==> src/rtl/alu_exec_seq.sv <==
// alu_exec_seq: RV integer execute stage with valid/ready on issue and writeback sides.
// Iterative RV-M multiply/divide is compiled in only when RV_M_EXT_EN is defined.
module alu_exec_seq #(
    parameter int unsigned XLEN = 32
) (
    input  logic            clk,
    input  logic            rst_n,
    input  logic            in_valid,
    output logic            in_ready,
    input  logic [1:0]      alu_op,
    input  logic [2:0]      fun3,
    input  logic [6:0]      fun7,
    input  logic [XLEN-1:0] op_a,
    input  logic [XLEN-1:0] op_b,
    output logic            out_valid,
    input  logic            out_ready,
    output logic [XLEN-1:0] result,
    output logic            zero,
    output logic            illegal
);
    localparam int unsigned SHW = $clog2(XLEN);

`ifdef RV_M_EXT_EN
    typedef enum logic [1:0] {IDLE = 2'd0, BUSY = 2'd1, DONE = 2'd2} state_e;
`else
    typedef enum logic [1:0] {IDLE = 2'd0, DONE = 2'd2} state_e;
`endif

    typedef enum logic [3:0] {
        F_ADD, F_SUB, F_SLL, F_SLT, F_SLTU, F_XOR, F_SRL, F_SRA, F_OR, F_AND
    } fn_e;

    state_e          state, state_d;
    logic            out_valid_d, zero_d, illegal_d;
    logic [XLEN-1:0] result_d;
    logic            accept;
    fn_e             fn;
    logic            dec_illegal;
    logic [SHW-1:0]  shamt;
    logic [XLEN-1:0] simple_res;

    function automatic fn_e base_fn(input logic [2:0] f3);
        case (f3)
            3'b000:  base_fn = F_ADD;
            3'b001:  base_fn = F_SLL;
            3'b010:  base_fn = F_SLT;
            3'b011:  base_fn = F_SLTU;
            3'b100:  base_fn = F_XOR;
            3'b101:  base_fn = F_SRL;
            3'b110:  base_fn = F_OR;
            default: base_fn = F_AND;
        endcase
    endfunction

    assign in_ready = rst_n & ((state == IDLE) | ((state == DONE) & out_ready));
    assign accept   = in_valid & in_ready;
    assign shamt    = op_b[SHW-1:0];

`ifdef RV_M_EXT_EN
    logic            dec_m;
    logic [XLEN-1:0] hi, hi_d, hi_n, lo, lo_d, lo_n, mcand, mcand_d, m_res;
    logic [SHW-1:0]  cnt, cnt_d;
    logic [2:0]      m_fun3, m_fun3_d;
    logic            m_neg_q, m_neg_q_d, m_neg_r, m_neg_r_d;
    logic            m_sa, m_sb, neg_a_in, neg_b_in;
    logic [XLEN-1:0] mag_a_in, mag_b_in;
    logic [XLEN:0]   mul_sum, div_sh, div_diff;
    logic [2*XLEN-1:0] prod, prod_s;
`endif

    // Decode alu_op/fun3/fun7 into a simple function or an M-extension request
    always_comb begin
        fn          = F_ADD;
        dec_illegal = 1'b0;
`ifdef RV_M_EXT_EN
        dec_m       = 1'b0;
`endif
        case (alu_op)
            2'b00: fn = F_ADD;
            2'b01: begin
                case (fun3[2:1])
                    2'b00:   fn = F_SUB;
                    2'b10:   fn = F_SLT;
                    2'b11:   fn = F_SLTU;
                    default: dec_illegal = 1'b1;
                endcase
            end
            2'b10: begin
                if (fun7 == 7'b0000000) begin
                    fn = base_fn(fun3);
                end else if (fun7 == 7'b0100000) begin
                    if (fun3 == 3'b000)      fn = F_SUB;
                    else if (fun3 == 3'b101) fn = F_SRA;
                    else                     dec_illegal = 1'b1;
                end else if (fun7 == 7'b0000001) begin
`ifdef RV_M_EXT_EN
                    dec_m = 1'b1;
`else
                    dec_illegal = 1'b1;
`endif
                end else begin
                    dec_illegal = 1'b1;
                end
            end
            default: begin
                fn = base_fn(fun3);
                if ((fun3 == 3'b001) && (fun7 != 7'b0000000)) dec_illegal = 1'b1;
                if ((fun3 == 3'b101) && fun7[5])              fn = F_SRA;
            end
        endcase
    end

    always_comb begin
        simple_res = '0;
        case (fn)
            F_ADD:   simple_res = op_a + op_b;
            F_SUB:   simple_res = op_a - op_b;
            F_SLL:   simple_res = op_a << shamt;
            F_SLT:   simple_res = XLEN'($signed(op_a) < $signed(op_b));
            F_SLTU:  simple_res = XLEN'(op_a < op_b);
            F_XOR:   simple_res = op_a ^ op_b;
            F_SRL:   simple_res = op_a >> shamt;
            F_SRA:   simple_res = XLEN'($signed(op_a) >>> shamt);
            F_OR:    simple_res = op_a | op_b;
            F_AND:   simple_res = op_a & op_b;
            default: simple_res = '0;
        endcase
    end

`ifdef RV_M_EXT_EN
    // Operand signs and magnitudes captured at accept
    always_comb begin
        m_sa     = (fun3 == 3'b001) || (fun3 == 3'b010) || (fun3 == 3'b100) || (fun3 == 3'b110);
        m_sb     = (fun3 == 3'b001) || (fun3 == 3'b100) || (fun3 == 3'b110);
        neg_a_in = m_sa & op_a[XLEN-1];
        neg_b_in = m_sb & op_b[XLEN-1];
        mag_a_in = neg_a_in ? -op_a : op_a;
        mag_b_in = neg_b_in ? -op_b : op_b;
    end

    // One shift-add or restoring-divide step, plus sign fix-up for the final step
    always_comb begin
        mul_sum  = {1'b0, hi} + (lo[0] ? {1'b0, mcand} : '0);
        div_sh   = {hi, lo[XLEN-1]};
        div_diff = div_sh - {1'b0, mcand};
        if (!m_fun3[2]) begin
            hi_n = mul_sum[XLEN:1];
            lo_n = {mul_sum[0], lo[XLEN-1:1]};
        end else if (!div_diff[XLEN]) begin
            hi_n = div_diff[XLEN-1:0];
            lo_n = {lo[XLEN-2:0], 1'b1};
        end else begin
            hi_n = div_sh[XLEN-1:0];
            lo_n = {lo[XLEN-2:0], 1'b0};
        end
        prod   = {hi_n, lo_n};
        prod_s = m_neg_q ? -prod : prod;
        case (m_fun3)
            3'b000:         m_res = prod_s[XLEN-1:0];
            3'b100, 3'b101: m_res = m_neg_q ? -lo_n : lo_n;
            3'b110, 3'b111: m_res = m_neg_r ? -hi_n : hi_n;
            default:        m_res = prod_s[2*XLEN-1:XLEN];
        endcase
    end
`endif

    // Next-state and registered-output logic
    always_comb begin
        state_d     = state;
        out_valid_d = out_valid;
        result_d    = result;
        zero_d      = zero;
        illegal_d   = illegal;
`ifdef RV_M_EXT_EN
        hi_d        = hi;
        lo_d        = lo;
        mcand_d     = mcand;
        cnt_d       = cnt;
        m_fun3_d    = m_fun3;
        m_neg_q_d   = m_neg_q;
        m_neg_r_d   = m_neg_r;
`endif
        case (state)
            IDLE, DONE: begin
                if ((state == DONE) && out_ready) begin
                    state_d     = IDLE;
                    out_valid_d = 1'b0;
                end
                if (accept) begin
`ifdef RV_M_EXT_EN
                    if (dec_m) begin
                        state_d     = BUSY;
                        out_valid_d = 1'b0;
                        hi_d        = '0;
                        lo_d        = fun3[2] ? mag_a_in : mag_b_in;
                        mcand_d     = fun3[2] ? mag_b_in : mag_a_in;
                        cnt_d       = '0;
                        m_fun3_d    = fun3;
                        m_neg_q_d   = (neg_a_in ^ neg_b_in) & ~(fun3[2] & (op_b == '0));
                        m_neg_r_d   = neg_a_in;
                    end else
`endif
                    begin
                        state_d     = DONE;
                        out_valid_d = 1'b1;
                        result_d    = dec_illegal ? '0 : simple_res;
                        zero_d      = dec_illegal | (simple_res == '0);
                        illegal_d   = dec_illegal;
                    end
                end
            end
`ifdef RV_M_EXT_EN
            BUSY: begin
                hi_d  = hi_n;
                lo_d  = lo_n;
                cnt_d = cnt + SHW'(1);
                if (cnt == SHW'(XLEN - 1)) begin
                    state_d     = DONE;
                    out_valid_d = 1'b1;
                    result_d    = m_res;
                    zero_d      = (m_res == '0);
                    illegal_d   = 1'b0;
                    cnt_d       = '0;
                end
            end
`endif
            default: begin
                state_d     = IDLE;
                out_valid_d = 1'b0;
            end
        endcase
    end

    always_ff @(posedge clk) begin
        if (!rst_n) begin
            state     <= IDLE;
            out_valid <= 1'b0;
            result    <= '0;
            zero      <= 1'b0;
            illegal   <= 1'b0;
`ifdef RV_M_EXT_EN
            hi        <= '0;
            lo        <= '0;
            mcand     <= '0;
            cnt       <= '0;
            m_fun3    <= '0;
            m_neg_q   <= 1'b0;
            m_neg_r   <= 1'b0;
`endif
        end else begin
            state     <= state_d;
            out_valid <= out_valid_d;
            result    <= result_d;
            zero      <= zero_d;
            illegal   <= illegal_d;
`ifdef RV_M_EXT_EN
            hi        <= hi_d;
            lo        <= lo_d;
            mcand     <= mcand_d;
            cnt       <= cnt_d;
            m_fun3    <= m_fun3_d;
            m_neg_q   <= m_neg_q_d;
            m_neg_r   <= m_neg_r_d;
`endif
        end
    end

endmodule
==> config.mk <==
export PLATFORM = ihp-sg13g2
export DESIGN_NAME = alu_exec_seq
export DESIGN_NICKNAME = d
export VERILOG_FILES = /design/src/rtl/alu_exec_seq.sv
export SDC_FILE = /design/constraint.sdc
export NUM_CORES = 1
export LEC_CHECK = 0
export ABC_AREA = 1
export BUFFER_PORTS_ARGS = -buffer_cell sg13g2_buf_2
export CELL_PAD_IN_SITES_DETAIL_PLACEMENT = 2
export CELL_PAD_IN_SITES_GLOBAL_PLACEMENT = 2
export CORE_MARGIN = 22
export CORE_UTILIZATION = 37
export DETAILED_ROUTE_END_ITERATION = 10
export PLACE_DENSITY_LB_ADDON = 0.08
export REMOVE_ABC_BUFFERS = 1
export SKIP_LAST_GASP = 1
export SLEW_MARGIN = 20
export SYNTH_ARGS = -nofsm -noshare
export SYNTH_HDL_FRONTEND = slang
export SYNTH_SLANG_ARGS = --single-unit
==> constraint.sdc <==
create_clock -name clk -period 6.95 [get_ports clk]
set_input_delay 1.39 -clock clk [delete_from_list [all_inputs] [get_ports clk]]
set_output_delay 1.39 -clock clk [all_outputs]
set_load 0.005 [all_outputs]
# --- Word-level counts from Yosys, hierarchy flattened ---
# Index checks and enable logic that the tools add are counted.
op_classes:
  addsub: 2
  shift: 3
  magnitude_cmp: 2
  mux: 21
  reduce_logical: 16
  bitwise_logic: 8
  eq_ne: 20
op_table:
  columns: ["op", "n"]
  rows:
  - ["$pmux 32 s10", 1]
  - ["$lt 32x32->1", 2]
  - ["$add 32x32->32", 1]
  - ["$and 32x32->32", 1]
  - ["$logic_not 32->1", 1]
  - ["$mux 32", 1]
  - ["$or 32x32->32", 1]
  - ["$shl 32x5->32", 1]
  - ["$shr 32x5->32", 1]
  - ["$sshr 32x5->32", 1]
  - ["$sub 32x32->32", 1]
  - ["$xor 32x32->32", 1]
  - ["$pmux 4 s7", 1]
  - ["$eq 4x3->1 const B", 4]
  - ["$pmux 4 s3", 1]
  - ["$eq 3x3->1 const B", 3]
  - ["$mux 3", 3]
  - ["$pmux 3 s3", 1]
  - ["$eq 4x2->1 const B", 2]
  - ["$eq 4x4->1 const B", 2]
  - ["$mux 1", 8]
  - ["$mux 4", 2]
  - ["$eq 7x6->1 const B", 1]
  - ["$logic_not 7->1", 1]
  - ["18 further kinds", 30]
word_totals:
  reg_bits: 36
  out_inout_bits: 36
  word_cells: 77
  in_bits: 80

# --- Depth between registers and ports, before layout ---
depth:
  depth_word: 10
  mapped_depth: 51
  ltp_nobuf: 50

# --- Worst setup path before layout ---
# No wires, ideal clock.
synth_path:
  path_type: "input port to flip-flop"
  startpoint: "input fun3[1]"
  endpoint: "register zero"
  setup_slack_ps: 2841
  setup_ps: 117
  arrival_ps: 3993
  required_ps: 6833
  path_buffers: 3
  cell_stages: 45
  path_cell_list: "buf_4 -> nor2_1 -> inv_1 -> nor2_2 -> inv_1 -> o21ai_1 -> nand2_1 -> o21ai_1 -> nor2b_1 -> buf_4 -> nand2_1 -> nor2_2 -> inv_2 -> nor2_1 -> buf_4 -> inv_8 -> nor2_1 -> nor3_1 -> [... 9 more ...] -> nand2_1 -> nor2_1 -> nand2_1 -> nor2_1 -> nand2b_1 -> nor2_1 -> nand2_1 -> nor2_1 -> nand2_1 -> nor2_1 -> nand2_1 -> nor2_1 -> nand2_1 -> nor3_2 -> nand3_1 -> nand2_1 -> nand2_2 -> nand2_2"
synth_between:
  elab_chain_cells: 10
  elab_cells_between_ends: 41
  classes_between: "eq/ne: 17; mux: 16; bitwise: 1; reduce/logical: 7"
synth_rtl:
  columns: ["item", "line_no", "source"]
  rows:
  - ["start, declared", "11", "input logic [2:0] fun3,"]
  - ["$eq 3x3->1", "43, 93, 108", null]
  - ["$mux 3", "93", "else if (fun3 == 3'b101) fn = F_SRA;"]
  - ["$mux 3", "92", "if (fun3 == 3'b000) fn = F_SUB;"]
  - ["$mux 3", "91", "end else if (fun7 == 7'b0100000) begin"]
  - ["$mux 4", "89", "if (fun7 == 7'b0000000) begin"]
  - ["$pmux 4 s3", "78", "case (alu_op)"]
  - ["$eq 4x4->1, or another cell as far along", "115", "case (fn)"]
  - ["$pmux 32 s10", "115", null]
  - ["$logic_not 32->1", "207", "zero_d = dec_illegal | (simple_res == '0);"]
  - ["$or 1x1->1 *", "207", null]
  - ["end signal, assigned", "254", "zero <= zero_d;"]
  - ["end, declared", "18", "output logic zero,"]
# Every way passes the cells marked *; elsewhere a longest branch is shown, timed or not.
# A chain may end at the register's enable or synchronous reset.

# --- Worst setup path in the final report ---
layout_path:
  startpoint: "input fun3[0]"
  endpoint: "register zero"
# The elaborated chain is that of the path after synthesis.

==> impl_summary.log <==
INFO  metric register_bit_count_reported_by_yosys = 35
INFO  metric first_iter_violations = 771
INFO  metric r2r_setup_slack = 4070 ps
INFO  metric worst_hold_path_type = reg2reg
INFO  metric place_congestion = 0.549
INFO  metric area_growth_syn_to_layout = 7.46%
INFO  metric worst-endpoint-arrival = 5570 ps
INFO  metric vias_in_the_first_global_route = 12.6k
INFO  metric htree_levels = 3
INFO  metric path_common_cell = sg13g2_nand2_1
INFO  metric dr.pass1.iters = 5
INFO  metric placement_stage_cell_area = 17100 um^2
INFO  metric route.detailed.wl_per_inst = 33.8 um
INFO  metric setup.worst_path.class = in2reg
INFO  metric grt.total_usage = 0.129
INFO  metric number_of_antenna_violations_at_the_first_check_in_global_routing = 0
INFO  metric finalNetCount = 1960
INFO  metric pre_cts_ws = 1330 ps
INFO  metric finalHoldViolCount = 0
INFO  metric worstMarginPinSlew = 726 ps
INFO  metric core_area = 43300 um^2
INFO  metric fanout_violations = 0
INFO  metric grt_first_pass_wirelength = 94.3 mm
INFO  metric globalRoute.totalOverflow = 0
INFO  metric cts-root-buf = sg13g2_buf_8
INFO  metric stdcell_count = 1883
INFO  metric grt_setup_unrepaired = no
INFO  metric mostFrequentLayoutCells = 374 x sg13g2_nand2_1, 210 x sg13g2_inv_1, 205 x sg13g2_nor2_1
INFO  metric io_pins = 116
INFO  metric post-layout-total-power = 0.890 mW
INFO  metric crit_required = 7010 ps
INFO  metric rr_startpoint = out_valid$_SDFFE_PN0P_
INFO  metric die_area = 63800 um^2
INFO  metric finalSetupViolCount = 0
INFO  metric finalWorstSetupSlack = 1440 ps
INFO  metric power-per-cell-area = 51.4 nW/um^2
INFO  metric synth_area = 16100 um^2
INFO  metric detailroute.via_count = 12.0k
INFO  metric yosys.cell_types.count = 38
INFO  metric max-slew-margin-rel = 0.710
INFO  metric cts.repair.resized = 0
INFO  metric postCtsSetupBuffers = 0
INFO  metric setup_tns = 0 ps
INFO  metric hold_slack = 298 ps
INFO  metric cts_made_buffers = 9
INFO  metric num_antenna_cells = 0
INFO  metric max_cap_viol_count = 0
INFO  metric clk_latency = 180 ps
INFO  metric timing.hold.worst.start = result[23]$_SDFFE_PN0P_
INFO  metric cpPeakStageDelay = 330 ps
INFO  metric grt_max_degree = 9
INFO  metric placed_cells = 1869
INFO  metric drive_gt1_frac = 0.113
INFO  metric initial_core_util = 0.372
INFO  metric detail_route.wirelength.metal2 = 32.4 mm
INFO  metric slew_viol_final = 0
INFO  metric postSynthCellCount = 1732
INFO  metric metal4RoutedLength = 2.67 mm
INFO  metric port-buffer-count = 115
INFO  metric postLayoutCoreUtil = 0.400
INFO  metric drt_wl_total = 63.7 mm
INFO  metric outcome = complete, no violations
INFO  metric power.leakage = 1600 nW
INFO  metric finalClockSkew = 6.01 ps
INFO  metric final_period_minus_worst_setup_slack = 5510 ps
INFO  metric setup.worst_path.start_class = primary input
INFO  metric final.period_utilization = 0.793
INFO  metric placementRows = 55
INFO  metric clkSlewWorstSetupHoldPaths = 30 ps
INFO  metric mean_syn_cell_area = 9.30 um^2
INFO  metric cts.sink_count = 35
INFO  metric critical-path-slowest-cell = sg13g2_nand2_1
INFO  metric timing.critical_path.fanout_max = 8
INFO  metric post-route-drc-count = 0
INFO  metric via_per_inst = 6.38
INFO  metric post-route-cell-area = 17300 um^2
INFO  metric metal3_wirelength = 28.7 mm
INFO  metric end_kind = flip-flop
INFO  metric ctsHoldBuffers = 0
INFO  metric final_antenna_violating_net_count = 0
INFO  metric tritoncts = built
INFO  metric die_h = 253 um
INFO  metric layout_commonest_cell = sg13g2_nand2_1
INFO  metric ys.warnings.count = 1
INFO  metric cts-root-to-sink-buffers = 2
INFO  metric die_width = 253 um
INFO  metric detailedPlacementHpwl = 55.9 mm
INFO  metric well_tap_count = 0
INFO  metric peakVddDrop = 2320 uV
INFO  metric synth-seq-area-share = 0.106
INFO  metric critical_path_startpoint = fun3[0]
INFO  metric max_freq = 181 MHz
area by class of cell:
class	instances	area, um^2
clock buffer	9	212
clock inverter	5	27.2
fill	3453	26000
inverter	215	1210
multi-input combinational	1357	12000
sequential	35	1710
tie	35	254
timing repair buffer	227	1860
critical path: cells and delay by family:
kind | cells | cell delay (ps)
compound gates | 4 | 250
simple gates | 34 | 3320
buf+inv | 6 | 600
layer usage:
metal | global-route usage | part of all wire
Metal5 | 0 | 0
Metal2 | 0.318 | 0.51
Metal4 | 0.00502 | 0.042
Metal3 | 0.204 | 0.45
synthesized netlist by cell type:
cell | instances | share of area
sg13g2_nand2_1 | 374 | 0.17
sg13g2_inv_1 | 205 | 0.069
sg13g2_nor2_1 | 205 | 0.092
sg13g2_a21oi_1 | 186 | 0.10
sg13g2_o21ai_1 | 163 | 0.092
sg13g2_nand3_1 | 102 | 0.057
sg13g2_buf_1 | 76 | 0.034
sg13g2_nand2_2 | 64 | 0.043
sg13g2_nand2b_1 | 54 | 0.030
sg13g2_a22oi_1 | 41 | 0.028
sg13g2_dfrbpq_1 | 35 | 0.11
sg13g2_buf_2 | 32 | 0.018
sg13g2_mux2_1 | 26 | 0.029
sg13g2_nor3_1 | 21 | 0.012
sg13g2_a221oi_1 | 18 | 0.016
sg13g2_nor2b_1 | 17 | 0.0096
sg13g2_nand4_1 | 15 | 0.010
sg13g2_and2_1 | 14 | 0.0079
sg13g2_a21o_1 | 12 | 0.0095
sg13g2_buf_4 | 11 | 0.0099
sg13g2_xnor2_1 | 10 | 0.0090
sg13g2_nand3b_1 | 8 | 0.0063
sg13g2_inv_2 | 7 | 0.0032
sg13g2_nor2_2 | 7 | 0.0047
sg13g2_nor4_1 | 5 | 0.0034
sg13g2_and3_1 | 4 | 0.0032
sg13g2_buf_8 | 4 | 0.0059
sg13g2_nand2b_2 | 3 | 0.0027
sg13g2_a21oi_2 | 2 | 0.0018
sg13g2_inv_8 | 2 | 0.0023
sg13g2_nor3_2 | 2 | 0.0020
sg13g2_and4_1 | 1 | 0.00090
sg13g2_buf_16 | 1 | 0.0028
sg13g2_inv_4 | 1 | 0.00068
sg13g2_nor2b_2 | 1 | 0.00079
sg13g2_or2_1 | 1 | 0.00056
sg13g2_tiehi | 1 | 0.00045
sg13g2_xor2_1 | 1 | 0.00090
report_power, final:
part / internal, mW / switching (mW) / total [mW]
registers: 0.288 / 0.00357 / 0.291
logic: 0.138 / 0.299 / 0.437
clock network: 0.0972 / 0.0629 / 0.161
final timing paths:
path                                   to  cells past startpoint
hold reg to reg   result[23]$_SDFFE_PN0P_                      2
setup / recovery        zero$_SDFFE_PN0P_                     44
setup reg to reg        zero$_SDFFE_PN0P_                     28
hold / removal    result[23]$_SDFFE_PN0P_                      2
cells by family after synthesis:
| group | synth area share |
|---|---|
| buf+inv | 0.146 |
| other cells | 0.000451 |
| xor+xnor | 0.00991 |
| flops | 0.106 |
| mux | 0.0293 |
| compound gates | 0.252 |
| simple gates | 0.456 |
sequential cells by signal, indices dropped and copies added (netlist names):
register,flops
illegal,1
out_valid,1
result,32
zero,1
No activity file was read; power rests on OpenSTA's default activity.
